--- src/rtl/fp_mul_pkg.sv ---
// fp_mul_pkg: shared types and constants for the FP multiplier sharing logic
// Contents: arbiter FSM state enum, quiet-NaN magnitude pattern, default multiplier latency.
package fp_mul_pkg;
  typedef enum logic [1:0] {IDLE = 2'd0, ISSUE = 2'd1, WAIT = 2'd2, RESP = 2'd3} arb_state_t;
  localparam logic [30:0] QNAN_MAG = 31'h7FFFFFFF;
  localparam int DEF_MUL_LATENCY = 7;
endpackage

--- src/rtl/rr_arbiter.sv ---
// rr_arbiter: combinational round-robin pick, priority ptr_i, ptr_i+1, ... wrapping
// Ports: req_i request vector, ptr_i highest-priority index,
//        grant_o one-hot winner, idx_o encoded winner, valid_o any request present.
module rr_arbiter #(
  parameter int NUM_REQ = 4,
  parameter int ID_W = $clog2(NUM_REQ)
) (
  input  logic [NUM_REQ-1:0] req_i,
  input  logic [ID_W-1:0]    ptr_i,
  output logic [NUM_REQ-1:0] grant_o,
  output logic [ID_W-1:0]    idx_o,
  output logic               valid_o
);
  logic [ID_W-1:0] j;
  // Scan from lowest priority to highest so the last hit is the winner.
  always_comb begin
    j = '0;
    idx_o = '0;
    valid_o = |req_i;
    for (int k = NUM_REQ - 1; k >= 0; k--) begin
      j = ID_W'((int'(ptr_i) + k) % NUM_REQ);
      if (req_i[j]) idx_o = j;
    end
    grant_o = valid_o ? NUM_REQ'(1) << idx_o : '0;
  end
endmodule

--- src/rtl/fp_mul_arbiter.sv ---
// fp_mul_arbiter: round-robin sharing of one fixed-latency fp multiplier among NUM_REQ requesters
// Ports: req_valid/req_a/req_b in, req_ready grant pulse out; rsp_valid/rsp_data/rsp_err/rsp_id
//        result pulse to the owner; busy while an operation is in flight; mul_a/mul_b/mul_valid
//        drive the multiplier, mul_result returns its product.
// Option: FP_MUL_ARB_STATS_EN adds stat_ops/stat_errs response counters.
module fp_mul_arbiter import fp_mul_pkg::*; #(
  parameter int NUM_REQ = 4,
  parameter int MUL_LATENCY = DEF_MUL_LATENCY,
  parameter int ID_W = $clog2(NUM_REQ)
) (
  input  logic                    clk,
  input  logic                    rst,
  input  logic [NUM_REQ-1:0]      req_valid,
  input  logic [NUM_REQ*32-1:0]   req_a,
  input  logic [NUM_REQ*32-1:0]   req_b,
  output logic [NUM_REQ-1:0]      req_ready,
  output logic [NUM_REQ-1:0]      rsp_valid,
  output logic [31:0]             rsp_data,
  output logic                    rsp_err,
  output logic [ID_W-1:0]         rsp_id,
  output logic                    busy,
  output logic [31:0]             mul_a,
  output logic [31:0]             mul_b,
  output logic                    mul_valid,
  input  logic [31:0]             mul_result
`ifdef FP_MUL_ARB_STATS_EN
  ,
  output logic [31:0]             stat_ops,
  output logic [31:0]             stat_errs
`endif
);
  localparam int CNT_W = $clog2(MUL_LATENCY + 1);
  arb_state_t state_q, state_d;
  logic [ID_W-1:0] ptr_q, ptr_d, id_q, id_d, win;
  logic [31:0] a_q, a_d, b_q, b_d;
  logic [CNT_W-1:0] cnt_q, cnt_d;
  logic [NUM_REQ-1:0] grant;
  logic any, resp;
  rr_arbiter #(.NUM_REQ(NUM_REQ), .ID_W(ID_W)) u_arb (
    .req_i(req_valid), .ptr_i(ptr_q), .grant_o(grant), .idx_o(win), .valid_o(any)
  );
  always_comb begin
    state_d = state_q;
    ptr_d = ptr_q;
    id_d = id_q;
    a_d = a_q;
    b_d = b_q;
    cnt_d = cnt_q;
    case (state_q)
      IDLE: if (any) begin
        state_d = ISSUE;
        id_d = win;
        a_d = req_a[{win, 5'b0} +: 32];
        b_d = req_b[{win, 5'b0} +: 32];
      end
      ISSUE: begin
        state_d = WAIT;
        cnt_d = CNT_W'(MUL_LATENCY - 1);
      end
      WAIT: begin
        state_d = cnt_q == '0 ? RESP : WAIT;
        cnt_d = cnt_q == '0 ? '0 : cnt_q - 1'b1;
      end
      RESP: begin
        state_d = IDLE;
        ptr_d = id_q == ID_W'(NUM_REQ - 1) ? '0 : id_q + 1'b1;
      end
      default: state_d = IDLE;
    endcase
  end
  always_ff @(posedge clk) begin
    if (rst) begin
      state_q <= IDLE;
      ptr_q <= '0;
      id_q <= '0;
      a_q <= '0;
      b_q <= '0;
      cnt_q <= '0;
    end else begin
      state_q <= state_d;
      ptr_q <= ptr_d;
      id_q <= id_d;
      a_q <= a_d;
      b_q <= b_d;
      cnt_q <= cnt_d;
    end
  end
  assign resp = state_q == RESP;
  // Grant is combinational in IDLE; masked during reset so all outputs read 0.
  assign req_ready = (state_q == IDLE && !rst) ? grant : '0;
  assign busy = state_q != IDLE;
  assign mul_valid = state_q == ISSUE;
  assign mul_a = a_q;
  assign mul_b = b_q;
  assign rsp_valid = resp ? NUM_REQ'(1) << id_q : '0;
  assign rsp_data = resp ? mul_result : '0;
  assign rsp_err = resp && mul_result[30:0] == QNAN_MAG;
  assign rsp_id = resp ? id_q : '0;
`ifdef FP_MUL_ARB_STATS_EN
  logic [31:0] ops_q, errs_q;
  always_ff @(posedge clk) begin
    if (rst) begin
      ops_q <= '0;
      errs_q <= '0;
    end else if (resp) begin
      ops_q <= ops_q + 1'b1;
      errs_q <= errs_q + 32'(rsp_err);
    end
  end
  assign stat_ops = ops_q;
  assign stat_errs = errs_q;
`endif
endmodule

--- config.mk ---
export PLATFORM = ihp-sg13g2
export DESIGN_NAME = fp_mul_arbiter
export DESIGN_NICKNAME = d
export VERILOG_FILES = /design/src/rtl/fp_mul_pkg.sv /design/src/rtl/rr_arbiter.sv /design/src/rtl/fp_mul_arbiter.sv
export SDC_FILE = /design/constraint.sdc
export NUM_CORES = 1
export LEC_CHECK = 0
export ABC_CLOCK_PERIOD_IN_PS = 3900
export BUFFER_PORTS_ARGS = -buffer_cell sg13g2_buf_2
export CAP_MARGIN = 30
export CORE_MARGIN = 20
export CORE_UTILIZATION = 48
export CTS_BUF_LIST = sg13g2_buf_2
export DETAILED_ROUTE_END_ITERATION = 7
export PLACE_DENSITY = 0.95
export SETUP_SLACK_MARGIN = 0.3
export SKIP_CTS_REPAIR_TIMING = 1
export SYNTH_ARGS = -nofsm -noshare
export SYNTH_HDL_FRONTEND = slang
export SYNTH_HIERARCHICAL = 1
export SYNTH_SLANG_ARGS = --single-unit
--- constraint.sdc ---
create_clock -name clk -period 3.9 [get_ports clk]
set_input_delay 0.39 -clock clk [delete_from_list [all_inputs] [get_ports clk]]
set_output_delay 0.39 -clock clk [all_outputs]
set_load 0.01 [all_outputs]
## Word-level counts from Yosys, hierarchy flattened

Index checks and enable logic that the tools add are counted.

| operators by class | value |
|---|---|
| add/sub/neg operators | 5 |
| order comparisons | 4 |
| eq/ne operators | 6 |
| shift-type cells | 4 |
| muxes and demuxes | 23 |
| reductions and logical operators | 9 |

Operators with widths:

| operator | count |
|---|---|
| $shiftx A128 B8 Y32 | 2 |
| $mux W32 | 1 |
| $eq A31 B31 Y1 const B | 1 |
| $mux W2 | 7 |
| $lt A2 B3 Y1 const B | 4 |
| $mux W4 | 3 |
| $bmux W1 S2 | 4 |
| $pmux W2 S4 | 1 |
| $shl A1 B2 Y4 const A | 2 |
| $eq A2 B2 Y1 const B | 3 |
| $pmux W3 S2 | 1 |
| $mux W1 | 5 |
| $add A2 B1 Y2 const B | 2 |
| $add A2 B2 Y2 const B | 2 |
| $reduce_bool A2 Y1 | 2 |
| $reduce_or A4 Y1 | 1 |
| $logic_not A3 Y1 | 1 |
| $mux W3 | 1 |
| $sub A3 B1 Y3 const B | 1 |
| $eq A2 B1 Y1 const B | 1 |
| $logic_and A1 B1 Y1 | 2 |
| $logic_not A2 Y1 | 1 |
| $ne A2 B2 Y1 const B | 1 |
| $reduce_and A2 Y1 | 1 |
| $logic_not A1 Y1 | 1 |

| storage, ports and cells | value |
|---|---|
| bits in registers | 73 |
| input bits | 294 |
| output and inout port bits | 109 |
| logic and storage cells | 57 |

## Logic depth before layout (Yosys ltp)

Gate-level depths: netlist of the first run.

| logic depth | value |
|---|---|
| depth after elaboration | 10 |
| mapped depth | 10 |
| mapped depth without buffers | 6 |

## By module

The synthesis of the first run kept the hierarchy.

By module, submodules not included:

| module | times used | cells each | area each (sq um) | seq. area each (sq um) |
|---|---|---|---|---|
| fp_mul_arbiter | 1 | 399 | 8597.8 | 3576.2 |
| rr_arbiter | 1 | 31 | 339.3 | 0.0 |

## Worst setup path after synthesis of the first run

No wires, ideal clock.

| timing | value |
|---|---|
| path type | input to register |
| start | input req_valid[1] |
| end | register a_q[18] (netlist: mul_a[18]) |
| arrival time | 1403 ps |
| data required time | 3782 ps |
| path slack | 2379 ps |
| cell stages on the path | 9 |
| path buffers | 3 |
| cells stage by stage | inv_4 > a21o_1 > a221oi_1 > buf_8 > buf_8 > buf_4 > mux4_1 > a22oi_1 > inv_1 |

| on the way | value |
|---|---|
| longest elaborated chain between the ends | 7 |
| elaborated cells between the ends (all ways) | 15 |

Ends and longest elaborated chain:

| what | RTL line | RTL |
|---|---|---|
| start: declaration | fp_mul_arbiter.sv:13 | `input logic [NUM_REQ-1:0] req_valid,` |
| $bmux W1 S2 | rr_arbiter.sv:22 | `if (req_i[j]) idx_o = j;` |
| $mux W1 (not written as such) | rr_arbiter.sv:22 |  |
| $mux W2 (3 in a row) | rr_arbiter.sv:22 |  |
| $mux W2 * | rr_arbiter.sv:22 |  |
| net win[0] | fp_mul_arbiter.sv:34 | `logic [ID_W-1:0] ptr_q, ptr_d, id_q, id_d, win;` |
| $shiftx A128 B8 Y32 * | fp_mul_arbiter.sv:53 | `a_d = req_a[{win, 5'b0} +: 32];` |
| end signal: assignment | fp_mul_arbiter.sv:76 | `a_q <= '0;` |
| end signal: assignment | fp_mul_arbiter.sv:83 | `a_q <= a_d;` |
| end: declaration | fp_mul_arbiter.sv:35 | `logic [31:0] a_q, a_d, b_q, b_d;` |

Mark *: on every way through the listed nets, which the timed path passes. The rest lies on a longest branch. The select of a mux whose other input is x is not followed.
A chain may end at the register's enable or synchronous reset.

## Worst setup path after layout of the first run

| timing | value |
|---|---|
| start | register ptr_q[1] |
| end | register a_q[18] (netlist: mul_a[18]) |

| on the way | value |
|---|---|
| longest elaborated chain between the ends | 8 |
| elaborated cells between the ends (all ways) | 16 |

Ends and longest elaborated chain:

| what | RTL line | RTL |
|---|---|---|
| start: declaration | fp_mul_arbiter.sv:34 |  |
| start signal: assignment | fp_mul_arbiter.sv:81 | `ptr_q <= ptr_d;` |
| $add A2 B2 Y2 | rr_arbiter.sv:21 | `j = ID_W'((int'(ptr_i) + k) % NUM_REQ);` |
| $bmux W1 S2 | rr_arbiter.sv:22 |  |
| $mux W1 (not written as such) | rr_arbiter.sv:22 |  |
| $mux W2 (3 in a row) | rr_arbiter.sv:22 |  |
| $mux W2 * | rr_arbiter.sv:22 |  |
| net win[0] | fp_mul_arbiter.sv:34 |  |
| $shiftx A128 B8 Y32 * | fp_mul_arbiter.sv:53 |  |

Marked as above.

==> results.sh, run 1 <==
export IMPL_status="finished with violations"
export IMPL_failed_checks="fanout limit"
export IMPL_drv_slew=0
export IMPL_hp_class="in2reg"
export IMPL_cts_buffer_depth=2
export IMPL_crit_slowest_cell="buf_1"
export IMPL_powerDensity_mw_per_mm2=177
export IMPL_rsz0062_at_grt="false"
export IMPL_placed_area_mm2=0.0128
export IMPL_dr_pass1_iters=4
export IMPL_ff2ff_path_depth=10
export IMPL_drv_fanout=1
export IMPL_holdPathEnd="ptr_q[1]$_SDFFE_PP0P_"
export IMPL_yosysWarnings=4
export IMPL_drive_gt1_frac=0.455
export IMPL_antenna_found_initial=0
export IMPL_area_growth_pct=44.9
export IMPL_cap_violations=0
export IMPL_root_buffer="buf_2"
export IMPL_n_tap_cell=0
export IMPL_nets=1228
export IMPL_synth_seq_cells=73
export IMPL_fin_setup_tns_ps=0
export IMPL_multiInputGateArea_mm2=0.00425
export IMPL_end_kind="flip-flop"
export IMPL_cpLargestDelayFamily="buffers and inverters"
export IMPL_hpwl_um=26900
export IMPL_crit_path_cell_trace="buf_1 -> or2_2 -> nor2_1 -> a221oi_1 -> buf_1 -> buf_1 -> buf_1 -> mux4_1 -> a22oi_1 -> inv_1"
export IMPL_arrival_ps=2450
export IMPL_cp_slowest_stage_delay_ps=360
export IMPL_postSynthAreaPerCell_um2=20.8
export IMPL_overflow=0
export IMPL_antenna_left=0
export IMPL_finalHoldViolCount=0
export IMPL_tightest_slew_ps=388
export IMPL_die_h_um=176
export IMPL_post_drt_via_cell_ratio=5.56
export IMPL_place_congestion=0.651
export IMPL_num_rows=35
export IMPL_via_count=5219
export IMPL_clock_sinks=73
export IMPL_drc=0
export IMPL_ir_drop_uv=2850
export IMPL_start_kind="flip-flop"
export IMPL_n_fill_cell=818
export IMPL_coreArea_mm2=0.0180
export IMPL_clkSlewWorstSetupHoldPaths_ps=70
export IMPL_synth_cells_most_frequent="dfrbpq_1 (73), inv_1 (72), a22oi_1 (67)"
export IMPL_initial_core_util=0.497
export IMPL_ys_flop_type="dfrbpq_1"
export IMPL_yosysUniqueCellTypes=35
export IMPL_maxSlewHeadroom=0.845
export IMPL_finalWirelength_um=30300
export IMPL_placed_cells=915
export IMPL_criticalPathCategory="reg2reg"
export IMPL_io_buffers=402
export IMPL_grt_max_degree=17
export IMPL_fmax_mhz=446
export IMPL_skew_ps=16.1
export IMPL_cp_required_ps=4110
export IMPL_yosysSeqAreaShare=0.400
export IMPL_synth_area_leader_cell="dfrbpq_1"
export IMPL_holdPathStages=2
export IMPL_path_common_cell="buf_1"
export IMPL_post_route_util=0.721
export IMPL_cts_tree="built"
export IMPL_setup_violations=0
export IMPL_htree_levels=4
export IMPL_reg2reg_from="ptr_q[1]$_SDFFE_PP0P_"
export IMPL_wl_per_cell_um=32.3
export IMPL_leakagePower_nw=410
export IMPL_io_pins=403
export IMPL_cts_buffers=17
export IMPL_syn_cell_area_mm2=0.00894
export IMPL_yosysTopAreaCellShare=0.400
export IMPL_power_w=0.00229
export IMPL_drt_initial_drc_count=338
export IMPL_synthTopCellsByArea="dfrbpq_1 (40%), mux4_1 (27%), a22oi_1 (8.1%), inv_1 (4.4%), buf_8 (4.2%)"
export IMPL_die_area_mm2=0.0311
export IMPL_path_buf_inv=5
export IMPL_synth_most_common_cell="dfrbpq_1"
export IMPL_grt_pass1_vias=5157
export IMPL_worstHoldStart="rst"
export IMPL_reg2reg_slack_ps=1660
export IMPL_stdcell_count=939
export IMPL_crit_path_max_fanout=8
export IMPL_n_antenna_cell=0
export IMPL_insertion_delay_ps=330
export IMPL_die_w_um=176
export IMPL_design_area_mm2=0.0130
export IMPL_fin_crit_ps=2240
export IMPL_final_period_utilization=0.574
export IMPL_grt_total_usage=0.125
export IMPL_regArea_mm2=0.00358
export IMPL_grt_pass1_wl_um=42200
export IMPL_rr_endpoint="mul_a[18]$_SDFFE_PP0P_"
export IMPL_syn_inst=430
## stage by stage
step / hold slack (ps) / worst slack [ps]
5_1_grt: 188 / 1510
4_1_cts: 199 / 1680
2_1_floorplan: 296 / 2380
3_3_place_gp: 290 / 1660
3_5_place_dp: 298 / 1580
6_report: 231 / 1660
## worst max-delay path by stage
stage,cells past startpoint,slack [ps],end,startpoint
floorplan,9,2380,mul_a[18]$_SDFFE_PP0P_,req_valid[1]
global placement,10,1660,mul_a[20]$_SDFFE_PP0P_,req_valid[1]
detailed placement,10,1580,mul_a[23]$_SDFFE_PP0P_,req_valid[1]
CTS,10,1680,mul_a[18]$_SDFFE_PP0P_,ptr_q[1]$_SDFFE_PP0P_
global route,10,1510,mul_a[20]$_SDFFE_PP0P_,ptr_q[1]$_SDFFE_PP0P_
finish,10,1660,mul_a[18]$_SDFFE_PP0P_,ptr_q[1]$_SDFFE_PP0P_
## flip-flops by register name (all words and copies together) (netlist names)
signal   count
mul_a       32
mul_b       32
cnt_q        3
id_q         2
ptr_q        2
state_q      2
## cell usage in the layout, fill, tap and decap left out, types with 2 or more instances in the layout
cell type	n
a22oi_1	67
and2_1	38
nor2_1	18
a21oi_2	2
nor2b_1	2
buf_2	419
a221oi_1	3
mux4_1	64
buf_1	49
o21ai_1	3
inv_1	79
a21o_1	4
dfrbpq_1	73
nand3_1	4
tiehi	73
and4_1	2
nand4_1	5
nor3_1	6
nand2_1	8
a21oi_1	8
## report_power, final
part	internal, W	total, W	switching (W)
clock network	0.0000902	0.000263	0.000172
registers	0.00120	0.00126	0.0000587
logic	0.000413	0.000767	0.000354
total	0.00171	0.00229	0.000585
## layout make-up
cell class / count / share of cell area
sequential: 73 / 0.276
tie: 73 / 0.0409
inverter: 73 / 0.0311
clock buffer: 17 / 0.0119
clock inverter: 7 / 0.00294
timing repair buffer: 451 / 0.309
multi-input combinational: 245 / 0.328
## worst reg2reg max path: stages (launching register included)
cell and delay, ps:
dfrbpq_1 240, buf_1 180, or2_2 130, nor2_1 40, a221oi_1 130, buf_1 300, buf_1 300, buf_1 360
mux4_1 320, a22oi_1 90, inv_1 50
## layer usage
| metal | up-vias | part of all wire | routed length, µm | global-route usage |
|---|---|---|---|---|
| Metal1 | 2644 | - | - | - |
| Metal2 | 2376 | 0.51 | 15600 | 0.315 |
| Metal3 | 199 | 0.45 | 13600 | 0.197 |
| Metal4 | 0 | 0.039 | 1190 | 0.00453 |
| Metal5 | - | 0 | 0 | 0 |
## cells by family (layout without fill, tap and decap cells)
kind of cell           Yosys count  after routing  share of synthesized area
multiplexers                    64             64                      0.273
XOR/XNOR                         2              2                    0.00325
AND/OR/NAND/NOR                 92             92                     0.0932
other                            1             73                   0.000812
flip-flops                      73             73                      0.400
buffers and inverters          111            548                      0.123
AO/OA/AOI/OAI                   87             87                      0.106
Power figures use the tool's default switching activity.
==> inputs of run 2 (changes only) <==
--- a/config.mk
+++ b/config.mk
@@ -5,14 +5,14 @@
 export SDC_FILE = /design/constraint.sdc
 export NUM_CORES = 1
 export LEC_CHECK = 0
-export ABC_CLOCK_PERIOD_IN_PS = 3900
+export ABC_CLOCK_PERIOD_IN_PS = 2200
 export BUFFER_PORTS_ARGS = -buffer_cell sg13g2_buf_2
 export CAP_MARGIN = 30
 export CORE_MARGIN = 20
-export CORE_UTILIZATION = 48
+export CORE_UTILIZATION = 44
 export CTS_BUF_LIST = sg13g2_buf_2
 export DETAILED_ROUTE_END_ITERATION = 7
-export PLACE_DENSITY = 0.95
+export PLACE_DENSITY = 0.94
 export SETUP_SLACK_MARGIN = 0.3
 export SKIP_CTS_REPAIR_TIMING = 1
 export SYNTH_ARGS = -nofsm -noshare
==> constraint.sdc (replaced) <==
create_clock -name clk -period 2.2 [get_ports clk]
set_input_delay 0.22 -clock clk [delete_from_list [all_inputs] [get_ports clk]]
set_output_delay 0.22 -clock clk [all_outputs]
set_load 0.01 [all_outputs]
==> run 2 against run 1 <==
  * The run still ends with fanout limit unresolved
  * Flip-flop and latch count did not move
  * Sequential power rose by 78%
  * Die area rose by 7.0%
  * Hold slack got worse by 150 ps
  * Core utilization fell by 6.5 points
  * Global-route usage fell by 0.44 points
  * Critical endpoint is now mul_b[11]$_SDFFE_PP0P_
  * Critical path type unchanged
  * Cell count rose by 0.85%
  * Total power rose by 78%
==> results.sh, run 2 (synthesis results as in run 1) <==
export IMPL_finalHoldViolCount=0
export IMPL_rr_endpoint="mul_b[11]$_SDFFE_PP0P_"
export IMPL_crit_path_cell_trace="buf_1 -> o21ai_1 -> a221oi_1 -> buf_4 -> buf_1 -> mux4_1 -> a22oi_1 -> inv_1"
export IMPL_holdPathStages=2
export IMPL_place_congestion=0.648
export IMPL_powerDensity_mw_per_mm2=313
export IMPL_drt_initial_drc_count=340
export IMPL_clock_sinks=73
export IMPL_ff2ff_path_depth=8
export IMPL_wl_metal4_um=891
export IMPL_coreArea_mm2=0.0199
export IMPL_end_kind="flip-flop"
export IMPL_via_count=5229
export IMPL_tightest_slew_ps=366
export IMPL_drv_slew=0
export IMPL_leakagePower_nw=526
export IMPL_fmax_mhz=559
export IMPL_drc=0
export IMPL_drv_fanout=1
export IMPL_ir_drop_uv=5600
export IMPL_startpoint="ptr_q[1]$_SDFFE_PP0P_"
export IMPL_io_buffers=402
export IMPL_final_period_utilization=0.813
export IMPL_hp_class="in2reg"
export IMPL_rsz0062_at_grt="false"
export IMPL_finalWirelength_um=31100
export IMPL_fin_setup_tns_ps=0
export IMPL_power_w=0.00408
export IMPL_grt_max_degree=17
export IMPL_skew_ps=13.3
export IMPL_cap_violations=0
export IMPL_n_fill_cell=959
export IMPL_maxSlewHeadroom=0.854
export IMPL_layout_commonest_cell="buf_2"
export IMPL_post_drt_via_cell_ratio=5.52
export IMPL_antenna_left=0
export IMPL_die_h_um=183
export IMPL_crit_slowest_cell="mux4_1"
export IMPL_die_w_um=183
export IMPL_hpwl_um=27600
export IMPL_failed_checks="fanout limit"
export IMPL_status="finished with violations"
export IMPL_drt_metal2_wl_um=16600
export IMPL_area_growth_pct=45.8
export IMPL_die_area_mm2=0.0333
export IMPL_htree_levels=4
export IMPL_grt_total_usage=0.121
export IMPL_reg2reg_from="ptr_q[1]$_SDFFE_PP0P_"
export IMPL_cpLargestDelayFamily="buffers and inverters"
export IMPL_io_pins=403
export IMPL_nets=1236
export IMPL_dr_pass1_iters=5
export IMPL_root_buffer="buf_2"
export IMPL_num_rows=37
export IMPL_insertion_delay_ps=330
export IMPL_final_cell_mix="buf_2 (426), inv_1 (79), dfrbpq_1 (73), tiehi (73), a22oi_1 (67)"
export IMPL_cts_tree="built"
export IMPL_criticalPathCategory="reg2reg"
export IMPL_reg2reg_slack_ps=410
export IMPL_fin_crit_ps=1790
export IMPL_n_tap_cell=0
export IMPL_routed_wl_metal3_um=13700
export IMPL_cts_buffers=17
export IMPL_cp_required_ps=2420
export IMPL_wl_per_cell_um=32.9
export IMPL_start_kind="flip-flop"
export IMPL_drive_gt1_frac=0.459
export IMPL_n_antenna_cell=0
export IMPL_cp_slowest_stage_delay_ps=330
export IMPL_setup_violations=0
export IMPL_overflow=0
export IMPL_antenna_found_initial=0
export IMPL_cts_buffer_depth=2
export IMPL_path_common_cell="buf_1"
export IMPL_arrival_ps=2000
export IMPL_path_buf_inv=4
export IMPL_grt_pass1_wl_um=44000
export IMPL_crit_path_max_fanout=7
export IMPL_holdPathEnd="state_q[1]$_SDFFE_PP0P_"
export IMPL_place_ws_ps=367
export IMPL_grt_pass1_vias=5330
export IMPL_setup_slack_ps=411
export IMPL_initial_core_util=0.450
export IMPL_worstHoldStart="rst"
export IMPL_clkSlewWorstSetupHoldPaths_ps=60
run 2: area by class of cell:
class / instances / area, µm² / area share
Clock inverter: 7 / 38.1 / 0.00292
Tie cell: 73 / 530 / 0.0406
Timing Repair Buffer: 459 / 4080 / 0.313
Clock buffer: 17 / 154 / 0.0118
Multi-Input combinational cell: 245 / 4250 / 0.326
Sequential cell: 73 / 3580 / 0.274
Inverter: 73 / 403 / 0.0309
run 2: how the worst max path moves through the flow:
stage                                   to  depth (start not counted)  slack, ps
floorplan           mul_a[18]$_SDFFE_PP0P_                          9        790
global placement     mul_b[2]$_SDFFE_PP0P_                          8        470
detailed placement   mul_b[1]$_SDFFE_PP0P_                          8        370
CTS                  mul_b[1]$_SDFFE_PP0P_                          8        350
global route        mul_a[15]$_SDFFE_PP0P_                          8        300
finish              mul_b[11]$_SDFFE_PP0P_                          8        410
run 2: worst register-to-register path, delay by kind of cell, from the launching register on:
kind	cells	stage delay [ps]
AOI/OAI and AO/OA	3	390
muxes	1	330
buffers and inverters	4	710
DFF	1	260
run 2: per-layer routing:
layer	up-vias	share of wire	global-route usage
Metal2	2391	0.53	0.309
Metal1	2659	-	-
Metal3	177	0.44	0.189
Metal4	2	0.029	0.000270
Metal5	-	0	0
run 2: stage by stage:
stage | hold WS (ps) | util | std cells | area [µm²]
after global routing | 45.3 | 0.656 | 947 | 13000
after CTS | 70.5 | 0.656 | 947 | 13000
after floorplan | 296 | - | 502 | 9460
after global placement | 300 | 0.646 | 923 | 12800
after detailed placement | 302 | 0.646 | 923 | 12800
final | 84.9 | 0.656 | 947 | 13000
run 2: where the power goes:
group / switching [W] / internal (W) / total (W)
Sequential: 0.000105 / 0.00213 / 0.00224
Combinational: 0.000635 / 0.000741 / 0.00138
Clock: 0.000303 / 0.000160 / 0.000463
==> inputs of run 3 (changes only) <==
--- a/config.mk
+++ b/config.mk
@@ -5,14 +5,15 @@
 export SDC_FILE = /design/constraint.sdc
 export NUM_CORES = 1
 export LEC_CHECK = 0
-export ABC_CLOCK_PERIOD_IN_PS = 2200
+export ABC_AREA = 1
+export ABC_CLOCK_PERIOD_IN_PS = 1830
 export BUFFER_PORTS_ARGS = -buffer_cell sg13g2_buf_2
 export CAP_MARGIN = 30
 export CORE_MARGIN = 20
-export CORE_UTILIZATION = 44
+export CORE_UTILIZATION = 47
 export CTS_BUF_LIST = sg13g2_buf_2
 export DETAILED_ROUTE_END_ITERATION = 7
-export PLACE_DENSITY = 0.94
+export PLACE_DENSITY = 0.95
 export SETUP_SLACK_MARGIN = 0.3
 export SKIP_CTS_REPAIR_TIMING = 1
 export SYNTH_ARGS = -nofsm -noshare
==> constraint.sdc (replaced) <==
create_clock -name clk -period 1.83 [get_ports clk]
set_input_delay 0.183 -clock clk [delete_from_list [all_inputs] [get_ports clk]]
set_output_delay 0.183 -clock clk [all_outputs]
set_load 0.01 [all_outputs]
==> run 3 against run 2 <==
  * The flow finishes with violations (fanout limit, setup timing)
  * Synthesized cell count increased by 110%
  * Clock-buffer cell count unchanged
  * Synthesized area increased by 18%
  * Sequential power increased by 40%
  * Flip-flop and latch count unchanged
  * Critical path depth increased by 4
  * Die area increased by 8.5%
  * Combinational power increased to 3.4 times the previous value
  * Wire length increased by 31%
  * Cell area increased by 28%
  * Critical path type is now reg2out
==> results.sh, run 3 <==
export IMPL_leakagePower_nw=488
export IMPL_syn_cell_area_mm2=0.0106
export IMPL_n_tap_cell=0
export IMPL_path_buf_inv=6
export IMPL_cpLargestDelayFamily="buffers and inverters"
export IMPL_drt_metal2_wl_um=21200
export IMPL_grt_max_degree=17
export IMPL_cp_slowest_stage_delay_ps=220
export IMPL_setup_slack_ps=-52.3
export IMPL_grt_total_usage=0.133
export IMPL_yosysSeqAreaShare=0.338
export IMPL_htree_levels=4
export IMPL_timing_hold_ws_ps=118
export IMPL_place_congestion=0.647
export IMPL_drt_initial_drc_count=586
export IMPL_dr_pass1_iters=5
export IMPL_antenna_found_initial=0
export IMPL_synth_comb_area_leader="simple AND/OR/NAND/NOR gates"
export IMPL_finalHoldViolCount=0
export IMPL_yosysTopAreaCellShare=0.338
export IMPL_coreArea_mm2=0.0221
export IMPL_finalWirelength_um=40900
export IMPL_n_antenna_cell=0
export IMPL_die_w_um=190
export IMPL_root_buffer="buf_2"
export IMPL_rsz0062_at_grt="true"
export IMPL_cp_required_ps=1650
export IMPL_clkSlewWorstSetupHoldPaths_ps=70
export IMPL_drv_fanout=1
export IMPL_crit_path_cell_trace="buf_8 -> xor2_1 -> buf_1 -> o21ai_1 -> nand2_1 -> nand2_2 -> inv_2 -> buf_8 -> buf_2 -> a21oi_2 -> nor2b_1 -> buf_2"
export IMPL_powerDensity_mw_per_mm2=506
export IMPL_cap_violations=0
export IMPL_final_period_utilization=1.03
export IMPL_reg2reg_slack_ps=-10
export IMPL_grt_pass1_vias=7563
export IMPL_holdPathStages=5
export IMPL_clock_sinks=73
export IMPL_criticalPathCategory="reg2out"
export IMPL_syn_inst=889
export IMPL_crit_path_max_fanout=8
export IMPL_final_cell_mix="buf_2 (433), nand2_1 (225), nand3_1 (125), nand2_2 (76), tiehi (73)"
export IMPL_tightest_slew_ps=288
export IMPL_antenna_left=0
export IMPL_setup_violations=3
export IMPL_synth_area_leader_cell="dfrbpq_1"
export IMPL_skew_ps=13.9
export IMPL_drive_gt1_frac=0.415
export IMPL_layout_commonest_cell="buf_2"
export IMPL_cts_buffers=17
export IMPL_yosysWarnings=4
export IMPL_grt_pass1_wl_um=54000
export IMPL_startpoint="ptr_q[0]$_SDFFE_PP0P_"
export IMPL_die_h_um=190
export IMPL_cts_tree="built"
export IMPL_place_ws_ps=110
export IMPL_status="finished with violations"
export IMPL_n_fill_cell=960
export IMPL_muxShareOfSynthArea=0
export IMPL_synthTopCellsByArea="dfrbpq_1 (34%), nand2_1 (20%), nand3_1 (11%), a21oi_1 (7.5%), nor2_1 (5.4%)"
export IMPL_power_w=0.00847
export IMPL_synth_seq_cells=73
export IMPL_overflow=0
export IMPL_post_route_util=0.758
export IMPL_drc=0
export IMPL_yosysUniqueCellTypes=25
export IMPL_wl_per_cell_um=28.1
export IMPL_synth_compound_area_frac=0.126
export IMPL_cts_buffer_depth=2
export IMPL_io_pins=403
export IMPL_wl_metal4_um=3150
export IMPL_area_growth_pct=58.1
export IMPL_ff2ff_path_depth=18
export IMPL_maxSlewHeadroom=0.885
export IMPL_num_rows=39
export IMPL_post_drt_via_cell_ratio=5.60
export IMPL_synth_cells_most_frequent="nand2_1 (293), nand3_1 (125), a21oi_1 (87)"
export IMPL_hpwl_um=32100
export IMPL_arrival_ps=1700
export IMPL_nets=1742
export IMPL_synth_most_common_cell="nand2_1"
export IMPL_synthSimpleGateAreaFrac=0.429
export IMPL_via_count=8142
export IMPL_ys_flop_type="dfrbpq_1"
export IMPL_hp_class="in2reg"
export IMPL_crit_slowest_cell="dfrbpq_2"
export IMPL_crit_cells=12
export IMPL_drv_slew=0
export IMPL_end_kind="output pin"
export IMPL_initial_core_util=0.480
export IMPL_placed_area_mm2=0.0148
export IMPL_fmax_mhz=531
export IMPL_die_area_mm2=0.0361
export IMPL_rr_endpoint="mul_b[16]$_SDFFE_PP0P_"
export IMPL_insertion_delay_ps=340
export IMPL_design_area_mm2=0.0167
export IMPL_ir_drop_uv=7300
export IMPL_start_kind="flip-flop"
export IMPL_failed_checks="fanout limit, setup timing"
export IMPL_fin_crit_ps=1880
export IMPL_synth_xor_area_share=0.00411
export IMPL_routed_wl_metal3_um=16500
export IMPL_reg2reg_from="ptr_q[0]$_SDFFE_PP0P_"
export IMPL_postSynthAreaPerCell_um2=11.9
export IMPL_cp_endpoint="req_ready[1]"
export IMPL_io_buffers=402
## run 3: changes by cell type after synthesis, moves of 5 or more
cell / change
nand2_1: +285
nand3_1: +121
a21oi_1: +79
a22oi_1: -67
mux4_1: -64
nor2_1: +61
o21ai_1: +57
inv_1: -54
nor2b_1: +49
and2_1: -36
buf_2: +27
nand2_2: +7
buf_8: +5
## run 3: final cells by class
cell class / count / area (µm²) / area share
Multi-Input combinational cell: 722 / 6310 / 0.377
Sequential cell: 73 / 3580 / 0.214
Clock inverter: 7 / 38.1 / 0.00228
Inverter: 24 / 192 / 0.0115
Timing Repair Buffer: 537 / 5940 / 0.355
Clock buffer: 17 / 154 / 0.00921
Tie cell: 73 / 530 / 0.0316
## run 3: how the worst min path moves through the flow
stage | from | endpoint | slack (ps)
2_1_floorplan | cnt_q[0]$_SDFFE_PP0P_ | cnt_q[0]$_SDFFE_PP0P_ | 260
3_3_place_gp | cnt_q[0]$_SDFFE_PP0P_ | cnt_q[0]$_SDFFE_PP0P_ | 270
3_5_place_dp | cnt_q[0]$_SDFFE_PP0P_ | cnt_q[0]$_SDFFE_PP0P_ | 290
4_1_cts | rst | ptr_q[1]$_SDFFE_PP0P_ | 20
5_1_grt | req_a[77] | mul_a[13]$_SDFFE_PP0P_ | 70
6_report | req_a[79] | mul_a[15]$_SDFFE_PP0P_ | 120
## run 3: power by group
| group | total (W) | internal, W | switching, W |
|---|---|---|---|
| Sequential | 0.00314 | 0.00291 | 0.000228 |
| Combinational | 0.00476 | 0.00231 | 0.00245 |
| Clock | 0.000570 | 0.000192 | 0.000377 |
| Total | 0.00847 | 0.00542 | 0.00306 |
## run 3: through the flow
| step | cells | setup TNS [ps] |
|---|---|---|
| floorplan | 961 | 0 |
| global placement | 1405 | 0 |
| detailed placement | 1408 | 0 |
| CTS | 1432 | -360 |
| global route | 1453 | -2380 |
| finish | 1453 | -107 |
## run 3: worst reg2reg max path, stage by stage (launching register included)
cell      delay [ps]
dfrbpq_2         220
buf_8            100
xor2_1           130
nor2_1            60
nor2_2            70
nand2_2           70
nand3_1          110
nand2_2           80
buf_8            100
buf_16            70
buf_2             80
buf_8             70
buf_16            80
buf_16            70
buf_16            70
nand2_1           30
nand3_1          100
a21oi_1          140
nor2_1            70
## run 3: logic make-up (layout without fill, tap and decap cells)
family,after synthesis,in the layout
simple gates,572,572
compound gates,147,147
buf+inv,93,585
flops,73,73
xor+xnor,3,3
other cells,1,73
## run 3: routing by layer
layer,track usage,share of wire
Metal5,0,0.0019
Metal4,0.00893,0.077
Metal3,0.202,0.40
Metal2,0.340,0.52
